[config.mk]
export PLATFORM = ihp-sg13g2
export DESIGN_NAME = jttrack_gfx_arb
export DESIGN_NICKNAME = d
export VERILOG_FILES = /design/src/rtl/jttrack_gfx_arb.sv
export SDC_FILE = /design/constraint.sdc
export NUM_CORES = 1
export LEC_CHECK = 0
export BUFFER_PORTS_ARGS = -buffer_cell sg13g2_buf_2
export CORE_MARGIN = 35
export CORE_UTILIZATION = 45
export CTS_CLUSTER_DIAMETER = 150
export CTS_CLUSTER_SIZE = 6
export DETAILED_ROUTE_END_ITERATION = 10
export GPL_TIMING_DRIVEN = 0
export PLACE_DENSITY = 0.78
export SYNTH_ARGS = -nofsm -noshare
export SYNTH_HDL_FRONTEND = slang
export SYNTH_SLANG_ARGS = --single-unit
[constraint.sdc]
create_clock -name clk -period 1.09 [get_ports clk]
set_input_delay 0.109 -clock clk [delete_from_list [all_inputs] [get_ports clk]]
set_output_delay 0.109 -clock clk [all_outputs]
set_load 0.02 [all_outputs]
[src/rtl/jttrack_gfx_arb.sv]
// -----------------------------------------------------------------------------
// jttrack_gfx_arb
//
// Shares one 32-bit SDRAM graphics read port between the scroll tile fetcher
// and the object fetcher. Each requester keeps a one-entry result cache
// (tag, valid, data), so repeated reads of the same word are answered
// combinationally and cost no SDRAM access.
//
// Optional feature macro: JTTRACK_GFXARB_RR_EN
//   defined     -> round-robin arbitration on a tie (a 1-bit 'last' register,
//                  reset to obj so scroll wins the first tie)
//   not defined -> fixed priority, scroll wins every tie
//
// Ports:
//   clk, rst_n            clock, asynchronous active-low reset
//   scr_cs/scr_addr       scroll request and 14-bit word address
//   scr_data/scr_ok       scroll cached data, valid for the current scr_addr
//   obj_cs/obj_addr       object request and 14-bit word address
//   obj_data/obj_ok       object cached data, valid for the current obj_addr
//   rom_cs/rom_addr       SDRAM request and AW-bit word address
//   rom_data/rom_ok       SDRAM read data and data-valid level
//   busy                  a fetch is outstanding (debug)
// -----------------------------------------------------------------------------
module jttrack_gfx_arb #(
  parameter int              AW         = 15,
  parameter logic [AW-1:0]   SCR_OFFSET = AW'(15'h0000),
  parameter logic [AW-1:0]   OBJ_OFFSET = AW'(15'h4000)
) (
  input  logic          clk,
  input  logic          rst_n,

  input  logic          scr_cs,
  input  logic [13:0]   scr_addr,
  output logic [31:0]   scr_data,
  output logic          scr_ok,

  input  logic          obj_cs,
  input  logic [13:0]   obj_addr,
  output logic [31:0]   obj_data,
  output logic          obj_ok,

  output logic          rom_cs,
  output logic [AW-1:0] rom_addr,
  input  logic [31:0]   rom_data,
  input  logic          rom_ok,

  output logic          busy
);

  typedef enum logic { IDLE = 1'b0, FETCH = 1'b1 } state_t;
  typedef enum logic { SEL_SCR = 1'b0, SEL_OBJ = 1'b1 } sel_t;

  state_t        state, state_nxt;
  sel_t          gnt_sel;        // requester currently being fetched
  logic [AW-1:0] gnt_addr;       // SDRAM address of the outstanding fetch
  logic [13:0]   gnt_tag;        // requester address latched at grant time

  logic [13:0]   scr_tag, obj_tag;
  logic          scr_vld, obj_vld;

  logic          scr_pend, obj_pend;
  logic          take;           // IDLE with something pending: grant now
  sel_t          pick;           // grantee chosen this cycle
  logic          fill;           // outstanding fetch completes this cycle

  // Offset addition truncates to AW bits, so the sum wraps around.
  logic [AW-1:0] scr_full, obj_full;
  assign scr_full = AW'(scr_addr) + SCR_OFFSET;
  assign obj_full = AW'(obj_addr) + OBJ_OFFSET;

  // Hits are combinational, so ok drops in the same cycle the address moves.
  assign scr_ok = scr_cs & scr_vld & (scr_tag == scr_addr);
  assign obj_ok = obj_cs & obj_vld & (obj_tag == obj_addr);

  // The requester being fetched is never pending, even if its address moved.
  assign scr_pend = scr_cs & ~scr_ok & ~((state == FETCH) & (gnt_sel == SEL_SCR));
  assign obj_pend = obj_cs & ~obj_ok & ~((state == FETCH) & (gnt_sel == SEL_OBJ));

  assign rom_cs   = (state == FETCH);
  assign rom_addr = gnt_addr;
  assign busy     = (state == FETCH);
  assign fill     = (state == FETCH) & rom_ok;

`ifdef JTTRACK_GFXARB_RR_EN
  sel_t last;   // most recent grantee; the other one wins a tie

  always_comb begin
    pick = (obj_pend & (~scr_pend | (last == SEL_SCR))) ? SEL_OBJ : SEL_SCR;
  end

  always_ff @(posedge clk or negedge rst_n) begin
    if (!rst_n)    last <= SEL_OBJ;
    else if (take) last <= pick;
  end
`else
  always_comb begin
    pick = (obj_pend & ~scr_pend) ? SEL_OBJ : SEL_SCR;
  end
`endif

  // NOTE: every signal assigned in this block gets a default first, so no
  // path through the case leaves it unassigned and no latch is inferred.
  always_comb begin
    state_nxt = state;
    take      = 1'b0;
    case (state)
      IDLE: begin
        if (scr_pend | obj_pend) begin
          take      = 1'b1;
          state_nxt = FETCH;
        end
      end
      FETCH: begin
        if (rom_ok) state_nxt = IDLE;
      end
      default: state_nxt = IDLE;
    endcase
  end

  // NOTE: sequential state uses non-blocking assignments only, so every
  // register samples the pre-edge values regardless of statement order.
  always_ff @(posedge clk or negedge rst_n) begin
    if (!rst_n) begin
      state    <= IDLE;
      gnt_sel  <= SEL_SCR;
      gnt_addr <= '0;
      gnt_tag  <= '0;
    end else begin
      state <= state_nxt;
      if (take) begin
        gnt_sel  <= pick;
        gnt_addr <= (pick == SEL_OBJ) ? obj_full : scr_full;
        gnt_tag  <= (pick == SEL_OBJ) ? obj_addr : scr_addr;
      end
    end
  end

  // NOTE: the one-entry caches are plain flops, so the data words are reset
  // along with tag and valid; reset therefore also invalidates both caches.
  always_ff @(posedge clk or negedge rst_n) begin
    if (!rst_n) begin
      scr_tag  <= '0;
      scr_vld  <= 1'b0;
      scr_data <= '0;
      obj_tag  <= '0;
      obj_vld  <= 1'b0;
      obj_data <= '0;
    end else if (fill) begin
      // The tag is the address latched at grant time: if the requester moved
      // on during the fetch, it misses and gets re-fetched from IDLE.
      if (gnt_sel == SEL_SCR) begin
        scr_tag  <= gnt_tag;
        scr_vld  <= 1'b1;
        scr_data <= rom_data;
      end else begin
        obj_tag  <= gnt_tag;
        obj_vld  <= 1'b1;
        obj_data <= rom_data;
      end
    end
  end

endmodule

==> key figures, run 1 <==
Worst setup path
  – FF-to-FF setup slack: -400 ps
  – Data arrival, critical path: 1390 ps
  – R2R depth: 10
  – Crit-path cells: xor2_1 > nor4_2 > nand4_1 > buf_4 > inv_8 > buf_16 > buf_16 > buf_16
  – Slowest CP cell: dfrbpq_2
  – Origin of the critical flop-to-flop path: scr_tag[9]
  – Critical Path End Type: output port
  – Crit start category: flop
  – Largest stage delay, worst path: 190 ps
  – Crit path required time: 980 ps
  – R2R Path End: rom_addr[7]
  – Worst Setup Path Type: flop to output port
  – Maximum net fanout on the critical path: 2
  – CP most frequent cell: buf_16

Final layout
  – Share of cells above drive strength 1: 0.354
  – Post-layout util: 0.667
  – Post-route insts no fill: 616
  – Nets: 681
  – Area grow syn2layout: 41.5%
  – ANT cells: 0

Detailed routing
  – Vias: 3838
  – Post-route DRC: 0
  – Final wirelength: 24100 um
  – Detailed Routing Iterations Pass 1: 5
  – Final ANT Viol Nets: 0
  – Vias per cell: 6.23
  – Number of DRC markers in iteration 0: 224
  – WL per Instance: 39.1 um

Global routing
  – Vias in the first global route: 4025
  – GR peak layer: Metal2
  – Grt ovf: 0
  – Metal3 GRT Util: 0.0993
  – Initial antenna violation count: 0
  – Tot GR Track Use: 0.0711
  – First-pass GRT wire length: 33200 um
  – Metal4 Use GR: 0.000203
  – Metal2 usage: 0.195
  – Largest net degree at the start of global routing: 17

Timing
  – Final WS setup: -406 ps
  – RSZ-0062 raised after global routing: yes
  – Final critical-path required period: 1500 ps
  – Part of the cycle the worst path needs: 1.37
  – Final setup violation count: 18
  – Fin. max-slew vios: 0
  – Max-fanout violation count: 1
  – Relative slew slack: 0.885
  – Max Clk Rate: 0.669 GHz
  – Max Clock Skew: 4.69 ps
  – Slew of the pin with the lowest slew margin: 290 ps
  – Sum Neg Setup Slack: -5630 ps
  – Final Hold Vio Count: 0

Synthesis
  – Post-synth cell types: 22
  – Syn. warnings: 1
  – Mapped Nets: 415
  – Synthesized flop and latch total: 110
  – Sequential element share of the synthesized area: 0.625
  – Syn avg cell area: 24.6 um2
  – Mapped Area: 8620 um2
  – Mapped Cells: 350

Floorplan
  – Floorplan core area: 18300 um2
  – Die Width: 208 um
  – Site row count: 35
  – Tap cells: 0
  – Die H: 208 um
  – Die area: 43400 um2
  – Initial Utilization: 0.472
  – Boundary Pins: 148

Power and ir drop
  – P_int: 11700 uW
  – Pwr Density: 1310 nW/um2
  – Clock power frac: 0.130
  – Static Leak: 0.507 uW
  – Reg power frac: 0.557
  – Switching share of power: 0.264
  – Max IR drop VDD: 0.0148 V
  – Comb power frac: 0.312
  – Psw: 4220 uW

Clocking
  – Number of clock sinks: 110
  – CTS tree: done
  – Clk pin slew, worst setup/hold paths: 40 ps
  – Clk Latency, worst-skew pair: 340 ps
  – CTS root buffer: buf_4
  – Maximum clock path buffer count: 2
  – TritonCTS Buffers: 17
  – H-tree Lvls: 4

Outcome
  – Failing checks: max-fanout violations, negative setup slack
  – Status: finished with violations

Worst hold path
  – Hold Path Cell Cnt: 4
  – Min-Delay Startpoint: obj_addr[12]
  – Worst min-delay path class: input pin to flop
  – Hold EP: rom_addr[12]

Place
  – PortBufs: 147
  – Gpl congestion: 0.541
  – Placed cell count: 535
  – DP HPWL: 17800 um
  – Pre-CTS setup slack: -455 ps

Job
  – Max cap viols: 0
[cell usage in the layout, fill, tap and decap left out, drive strengths merged]
| cell | count |
|---|---|
| a22oi | 16 |
| and2 | 12 |
| nor4 | 6 |
| nand4 | 2 |
| xor2 | 28 |
| nor3 | 16 |
| o21ai | 15 |
| or2 | 1 |
| inv | 6 |
| nor2b | 2 |
| dlygate4sd3 | 47 |
| dfrbpq | 110 |
| nand3 | 1 |
| buf | 239 |
| a21oi | 14 |
| nand2 | 5 |
| mux2 | 92 |
| nand2b | 1 |
| and3 | 3 |
[area by class of cell]
cell class,count,area [um2]
clock inverter,2,10.9
multi-input combinational,214,3070
buffer,22,356
sequential,110,5400
fill,771,6080
inverter,4,47.2
timing repair buffer,247,2930
clock buffer,17,392
[synth_stat cells]
| cell | number | share of area |
|---|---|---|
| o21ai_1 | 15 | 0.016 |
| inv_4 | 2 | 0.0025 |
| or2_1 | 1 | 0.0011 |
| nor4_1 | 6 | 0.0076 |
| buf_1 | 12 | 0.010 |
| a22oi_1 | 16 | 0.020 |
| buf_8 | 2 | 0.0055 |
| buf_4 | 4 | 0.0067 |
| and3_1 | 3 | 0.0044 |
| buf_2 | 4 | 0.0042 |
| nand2b_1 | 1 | 0.0011 |
| inv_1 | 2 | 0.0013 |
| and2_1 | 12 | 0.013 |
| mux2_1 | 92 | 0.19 |
| dfrbpq_1 | 110 | 0.62 |
| xor2_1 | 28 | 0.047 |
| nand3_1 | 1 | 0.0011 |
| nor2b_1 | 2 | 0.0021 |
| nor3_1 | 16 | 0.017 |
| nand2_1 | 5 | 0.0042 |
| nand4_1 | 2 | 0.0025 |
| a21oi_1 | 14 | 0.015 |
[timing repair]
item                                   4_1_cts  5_1_grt
setup buffers                               11        5
pin swaps                                   19       10
hold buffers                                47        0
setup endpoints to repair                   89       58
endpoints found under the hold margin       79        0
resized for setup                           70       26
[power by group through the flow]
stage | registers (uW) | clock network, uW | logic (uW)
finish | 8890 | 2080 | 4980
global route | 9030 | 2230 | 5330
CTS | 8880 | 2110 | 4880
detailed placement | 8900 | 0 | 4590
global placement | 8880 | 0 | 4410
floorplan | 9540 | 0 | 1820
[metrics by stage]
stage                     instance area (um2)  total power, uW  hold slack, ps
after global routing                    12200            16600            50.1
after global placement                   9960            13300             277
after CTS                               12000            15900            50.8
after floorplan                          8620            11400             183
after detailed placement                10200            13500             291
final                                   12200            15900            70.0
[registers in the layout, summed over array words and instances, names as in the netlist]
signal / count
obj_vld: 1
scr_vld: 1
busy: 1
scr_tag: 14
obj_tag: 14
gnt_sel: 1
scr_data: 32
rom_addr: 14
obj_data: 32
[cells by family (layout without fill, tap and decap cells)]
kind of cell	after synthesis	count (layout)	share of synthesized area
flip-flops	110	110	0.625
multiplexers	92	92	0.194
AND/OR/NAND/NOR	49	49	0.0534
AO/OA/AOI/OAI	45	45	0.0506
XOR/XNOR	28	28	0.0471
buffers and inverters	26	292	0.0303
[worst max path at each step]
stage,startpoint,to,slack [ps],cells after the start
5_1_grt,obj_tag[2],obj_ok,-470,8
2_1_floorplan,busy,obj_tag[0],40,4
4_1_cts,scr_tag[9],scr_ok,-380,8
3_3_place_gp,rst_n,obj_data[0],-560,1
3_5_place_dp,busy,scr_data[25],-450,6
6_report,scr_tag[9],scr_ok,-410,8
[layer usage]
layer	vias up	share of wire	wire length, um
Metal5	-	0.00029	7
Metal3	127	0.39	9330
Metal1	1873	-	-
Metal4	2	0.044	1050
Metal2	1836	0.57	13700
[critical path, delay by kind of cell, from the launching register on]
kind                   cells  cell delay (ps)
AND/OR/NAND/NOR            2              360
XOR/XNOR                   1              140
flip-flops                 1              190
buffers and inverters      5              350
Note: power is estimated with default switching activity, not from simulation.
==> inputs of run 2 (changes only) <==
- CORE_MARGIN: 35 -> 20
==> key figures, run 2 (same netlist as run 1, synthesis figures left out) <==
Detailed routing
  – Number of DRC markers in iteration 0: 173 (was 224)
  – Vias per cell: 6.09 (was 6.23)
  – Final wirelength: 21100 um (was 24100 um)
  – WL per Instance: 34.4 um (was 39.1 um)
  – Post-route DRC: 0 (unchanged)
  – Detailed Routing Iterations Pass 1: 4 (was 5)
  – Final ANT Viol Nets: 0 (unchanged)
  – Vias: 3748 (was 3838)

Worst setup path
  – Crit path required time: 980 ps (about the same)
  – Data arrival, critical path: 1310 ps (was 1390 ps)
  – Crit start category: flop (unchanged)
  – CP startpoint: scr_tag[9] (unchanged)
  – Critical Path End Type: output port (unchanged)
  – Worst Setup Path Type: flop to output port (unchanged)
  – Maximum net fanout on the critical path: 2 (unchanged)
  – Origin of the critical flop-to-flop path: scr_tag[9] (unchanged)

Global routing
  – Largest net degree at the start of global routing: 17 (unchanged)
  – Grt ovf: 0 (unchanged)
  – Tot GR Track Use: 0.0890 (was 0.0711)
  – First-pass GRT wire length: 31200 um (was 33200 um)
  – Vias in the first global route: 4085 (was 4025)
  – Initial antenna violation count: 0 (unchanged)

Final layout
  – Nets: 680 (was 681)
  – Post-layout util: 0.656 (was 0.667)
  – Most frequent cells in the layout: buf_2 (156), dfrbpq_1 (102), mux2_1 (92) (was buf_2 (151), dfrbpq_1 (105), mux2_1 (92))
  – Fill cells: 834 (was 771)
  – Share of cells above drive strength 1: 0.345 (was 0.354)
  – Area grow syn2layout: 39.1% (was 41.5%)
  – ANT cells: 0 (unchanged)
  – Commonest non-fill, non-tap cell in the layout: buf_2 (unchanged)
  – Biggest regs: obj_data (32), scr_data (32) (unchanged)

Timing
  – Sum Neg Setup Slack: -3970 ps (was -5630 ps)
  – Max Clk Rate: 0.702 GHz (was 0.669 GHz)
  – Final critical-path required period: 1420 ps (was 1500 ps)
  – Slew of the pin with the lowest slew margin: 313 ps (was 290 ps)
  – Relative slew slack: 0.875 (was 0.885)
  – Final Hold Vio Count: 0 (unchanged)
  – Worst hold slack: 79.8 ps (was 70.0 ps)
  – Final setup violation count: 18 (unchanged)
  – Max Clock Skew: 4.65 ps (was 4.69 ps)
  – Final WS setup: -334 ps (was -406 ps)
  – Part of the cycle the worst path needs: 1.31 (was 1.37)
  – Max-fanout violation count: 1 (unchanged)
  – RSZ-0062 raised after global routing: yes (unchanged)
  – Fin. max-slew vios: 0 (unchanged)

Clocking
  – Clk Latency, worst-skew pair: 340 ps (about the same)
  – H-tree Lvls: 4 (unchanged)
  – CTS root buffer: buf_4 (unchanged)
  – Clk pin slew, worst setup/hold paths: 40 ps (about the same)
  – Number of clock sinks: 110 (unchanged)
  – CTS tree: done (unchanged)
  – Maximum clock path buffer count: 2 (unchanged)
  – TritonCTS Buffers: 17 (unchanged)

Outcome
  – Failing checks: max-fanout violations, negative setup slack (unchanged)
  – Status: finished with violations (unchanged)

Floorplan
  – Site row count: 35 (unchanged)
  – Die Width: 178 um (was 208 um)
  – Die H: 178 um (was 208 um)
  – Tap cells: 0 (unchanged)
  – Die area: 31800 um2 (was 43400 um2)
  – Floorplan core area: 18300 um2 (unchanged)
  – Boundary Pins: 148 (unchanged)
  – Initial Utilization: 0.472 (unchanged)

Worst hold path
  – Min-Delay Startpoint: obj_addr[12] (unchanged)
  – Worst min-delay path class: input pin to flop (unchanged)

Power and ir drop
  – Pwr Density: 1310 nW/um2 (about the same)
  – Static Leak: 0.504 uW (was 0.507 uW)
  – Switching share of power: 0.259 (was 0.264)
  – Reg power frac: 0.565 (was 0.557)
  – Comb power frac: 0.303 (was 0.312)
  – Max IR drop VDD: 0.00961 V (was 0.0148 V)
  – Pwr Total: 15800 uW (was 15900 uW)
  – P_int: 11700 uW (about the same)
  – Clock power frac: 0.132 (was 0.130)
  – Psw: 4080 uW (was 4220 uW)

Place
  – PortBufs: 147 (unchanged)
  – DP HPWL: 15900 um (was 17800 um)
  – Gpl congestion: 0.556 (was 0.541)

Job
  – Max cap viols: 0 (unchanged)
run 2: area by class of cell:
type / count / area [um2] / share of cell area
flip-flops and latches: 110 / 5400 / 0.450
clock buffers: 17 / 392 / 0.0327
clock inverters: 2 / 10.9 / 0.000907
inverters: 4 / 47.2 / 0.00393
multi-input cells: 214 / 3040 / 0.253
plain buffers: 22 / 308 / 0.0257
repair buffers: 246 / 2800 / 0.233
run 2: worst max-delay path: stages (launching register included):
cell and delay (ps):
dfrbpq_2 190, xor2_1 130, nor4_2 200, nand4_1 120
buf_4 120, inv_8 30, buf_16 60, buf_16 60
buf_16 60
run 2: power by group through the flow:
stage / registers [uW] / clock network (uW) / logic [uW]
after global placement: 8880 / 0 / 4280
final: 8910 / 2090 / 4770
after CTS: 8900 / 2140 / 4730
after floorplan: 9540 / 0 / 1820
after detailed placement: 8920 / 0 / 4440
after global routing: 9080 / 2260 / 5080
run 2: worst paths after layout:
| kind | to | slack (ps) | cells after the start |
|---|---|---|---|
| max | scr_ok | -330 | 8 |
| min | rom_addr[12] | 80 | 4 |
| max reg2reg | rom_addr[6] | -300 | 10 |
| min reg2reg | obj_vld | 290 | 1 |
| max in group asynchronous | scr_data[23] | 220 | 5 |
| min in group asynchronous | scr_data[7] | 270 | 3 |
run 2: per-layer routing:
metal,routed length (um),global-route usage,part of all wire
Metal5,17,0,0.00080
Metal4,882,0.00186,0.042
Metal3,8900,0.134,0.42
Metal2,11300,0.232,0.54
run 2: repair_timing:
action                     CTS  global route
cloned                       0             0
pin swaps                   22             9
hold buffers                47             0
setup endpoints to repair   89            64
resized for setup           59            14
hold endpoints to repair    79             0
setup buffers               13             1
run 2: through the flow:
step                      std cells  setup slack (ps)  area, um2
final                           615              -334      12000
after global routing            615              -405      12000
after CTS                       614              -347      11900
after detailed placement        535              -418      10200
after global placement          497              -561       9960
after floorplan                 350              37.9       8620
==> inputs of run 3 (changes only) <==
- PLACE_DENSITY: 0.78 -> 0.75
- clock period: 1.09 -> 1.6 ns (I/O delays scaled with it)
==> key figures, run 3 (same netlist as run 1, synthesis figures left out) <==
Power and ir drop
  – Static Leak: 0.534 uW (was 0.504 uW)
  – Pwr Density: 931 nW/um2 (was 1310 nW/um2)
  – Pwr Total: 10600 uW (was 15800 uW)
  – Max IR drop VDD: 0.00758 V (was 0.00961 V)

Floorplan
  – Initial Utilization: 0.472 (unchanged)
  – Tap cells: 0 (unchanged)
  – Floorplan core area: 18300 um2 (unchanged)
  – Die Width: 178 um (unchanged)
  – Die H: 178 um (unchanged)
  – Die area: 31800 um2 (unchanged)
  – Site row count: 35 (unchanged)
  – Boundary Pins: 148 (unchanged)

Timing
  – Max Clock Skew: 8.88 ps (was 4.65 ps)
  – Final WS setup: 40.8 ps (was -334 ps)
  – Max-fanout violation count: 1 (unchanged)
  – Final critical-path required period: 1560 ps
  – Max Clk Rate: 0.641 GHz
  – Final Hold Vio Count: 0 (unchanged)
  – Slew of the pin with the lowest slew margin: 294 ps (was 313 ps)
  – Fin. max-slew vios: 0 (unchanged)
  – Sum Neg Setup Slack: 0 ps (was -3970 ps)
  – Part of the cycle the worst path needs: 0.974
  – Relative slew slack: 0.883 (was 0.875)
  – Final setup violation count: 0 (was 18)

Final layout
  – Commonest non-fill, non-tap cell in the layout: buf_2 (unchanged)
  – Share of cells above drive strength 1: 0.319 (was 0.345)
  – Biggest regs: obj_data (32), scr_data (32) (unchanged)
  – Final instance area: 11400 um2 (was 12000 um2)
  – ANT cells: 0 (unchanged)
  – Fill cells: 850 (was 834)
  – Nets: 654 (was 680)
  – Area grow syn2layout: 31.8% (was 39.1%)
  – Most frequent cells in the layout: buf_2 (150), dfrbpq_1 (107), mux2_1 (92) (was buf_2 (156), dfrbpq_1 (102), mux2_1 (92))
  – Post-route insts no fill: 589 (was 615)

Clocking
  – TritonCTS Buffers: 17 (unchanged)
  – Number of clock sinks: 110 (unchanged)
  – CTS root buffer: buf_4 (unchanged)
  – Clk pin slew, worst setup/hold paths: 40 ps (about the same)
  – CTS tree: done (unchanged)
  – H-tree Lvls: 4 (unchanged)
  – Maximum clock path buffer count: 2 (unchanged)
  – Clk Latency, worst-skew pair: 340 ps (about the same)

Place
  – Placed cell areas: 10200 um2 (about the same)
  – DP HPWL: 15800 um (was 15900 um)
  – Pre-CTS setup slack: 76.9 ps (was -418 ps)
  – Gpl congestion: 0.545 (was 0.556)
  – Placed cell count: 534 (was 535)
  – PortBufs: 147 (unchanged)

Job
  – Max cap viols: 0 (unchanged)

Global routing
  – GR peak layer: Metal2 (unchanged)
  – Grt ovf: 0 (unchanged)
  – Initial antenna violation count: 0 (unchanged)
  – Largest net degree at the start of global routing: 17 (unchanged)
  – First-pass GRT wire length: 29000 um (was 31200 um)
  – Metal3 GRT Util: 0.130 (was 0.134)
  – Vias in the first global route: 3843 (was 4085)
  – Metal2 usage: 0.213 (was 0.232)
  – Tot GR Track Use: 0.0837 (was 0.0890)
  – Metal4 Use GR: 0.000859 (was 0.00186)

Worst setup path
  – Slowest CP cell: dlygate4sd3_1 (was nor4_2)
  – CP most frequent cell: buf_8 (was buf_16)
  – Maximum net fanout on the critical path: 8 (was 2)
  – Crit start category: input pin (was flop)
  – Crit-path cells: dlygate4sd3_1 > buf_2 > xor2_1 > nor3_2 > nand4_1 > buf_4 > inv_8 > buf_8 > buf_16 > buf_8 (was xor2_1 > nor4_2 > nand4_1 > buf_4 > inv_8 > buf_16 > buf_16 > buf_16)
  – Worst Setup Path Type: input pin to output port (was flop to output port)
  – Sum of buffers and inverters on the critical path: 7 (was 5)
  – Data arrival, critical path: 1400 ps (was 1310 ps)
  – Largest stage delay, worst path: 360 ps (was 200 ps)
  – Family with the most delay on the worst path: buffers and inverters (unchanged)
  – Critical Path End Type: output port (unchanged)
  – Crit path required time: 1440 ps (was 980 ps)

Detailed routing
  – WL per Instance: 34.6 um (was 34.4 um)
  – Final ANT Viol Nets: 0 (unchanged)
  – Number of DRC markers in iteration 0: 179 (was 173)
  – Vias: 3569 (was 3748)
  – Post-route DRC: 0 (unchanged)
  – Vias per cell: 6.06 (was 6.09)
  – Detailed Routing Iterations Pass 1: 4 (unchanged)
  – Final wirelength: 20400 um (was 21100 um)

Outcome
  – Status: finished with violations (unchanged)
  – Failing checks: max-fanout violations (was max-fanout violations, negative setup slack)

Worst hold path
  – Worst min-delay path class: input pin to flop (unchanged)
run 3: changes by cell type in the layout (fill, tap and decap cells not counted), sizes merged:
| cell | before | now |
|---|---|---|
| buf | 238 | 226 |
| dlygate4sd3 | 47 | 33 |
run 3: worst paths after layout:
check	from	endpoint	slack [ps]	cells past startpoint
min in group asynchronous	rst_n	scr_data[30]	160	2
setup / recovery	scr_addr[10]	scr_ok	40	10
hold / removal	scr_addr[12]	rom_addr[12]	20	3
hold reg to reg	obj_vld	obj_vld	290	1
max in group asynchronous	rst_n	scr_data[10]	810	4
setup reg to reg	scr_tag[6]	rom_addr[11]	70	9
run 3: area by class of cell:
cell class / count / area (um2) / area share
clock inverter: 2 / 10.9 / 0.000958
buffer: 21 / 205 / 0.0180
sequential: 110 / 5390 / 0.475
inverter: 4 / 39.9 / 0.00351
multi-input combinational: 214 / 3050 / 0.268
clock buffer: 17 / 392 / 0.0345
timing repair buffer: 221 / 2280 / 0.200
run 3: metrics by stage:
step,hold WS [ps],utilization
6_report,19.7,0.621
5_1_grt,1.07,0.621
4_1_cts,0.545,0.591
3_5_place_dp,284,0.559
3_3_place_gp,276,0.544
2_1_floorplan,234,-
run 3: worst min-delay path: stages:
cell and delay [ps]:
buf_2 60, nor3_1 40, a21oi_1 40
run 3: timing repair:
item                                    CTS  global route
endpoints found under the hold margin     4            41
gates resized for setup                  12            10
hold buffers                              4            29
pin swaps                                 4             6
setup buffers                             2             2
endpoints found under the setup margin    2             6
run 3: power breakdown:
part / internal (uW) / switching, uW / total [uW]
registers: 5520 / 548 / 6070
logic: 1570 / 1560 / 3120
clock network: 759 / 637 / 1400
total: 7840 / 2740 / 10600
run 3: routing by layer:
layer	up-vias	wire (um)
Metal5	-	0
Metal4	0	670
Metal3	91	8640
Metal2	1662	11100
Metal1	1816	-
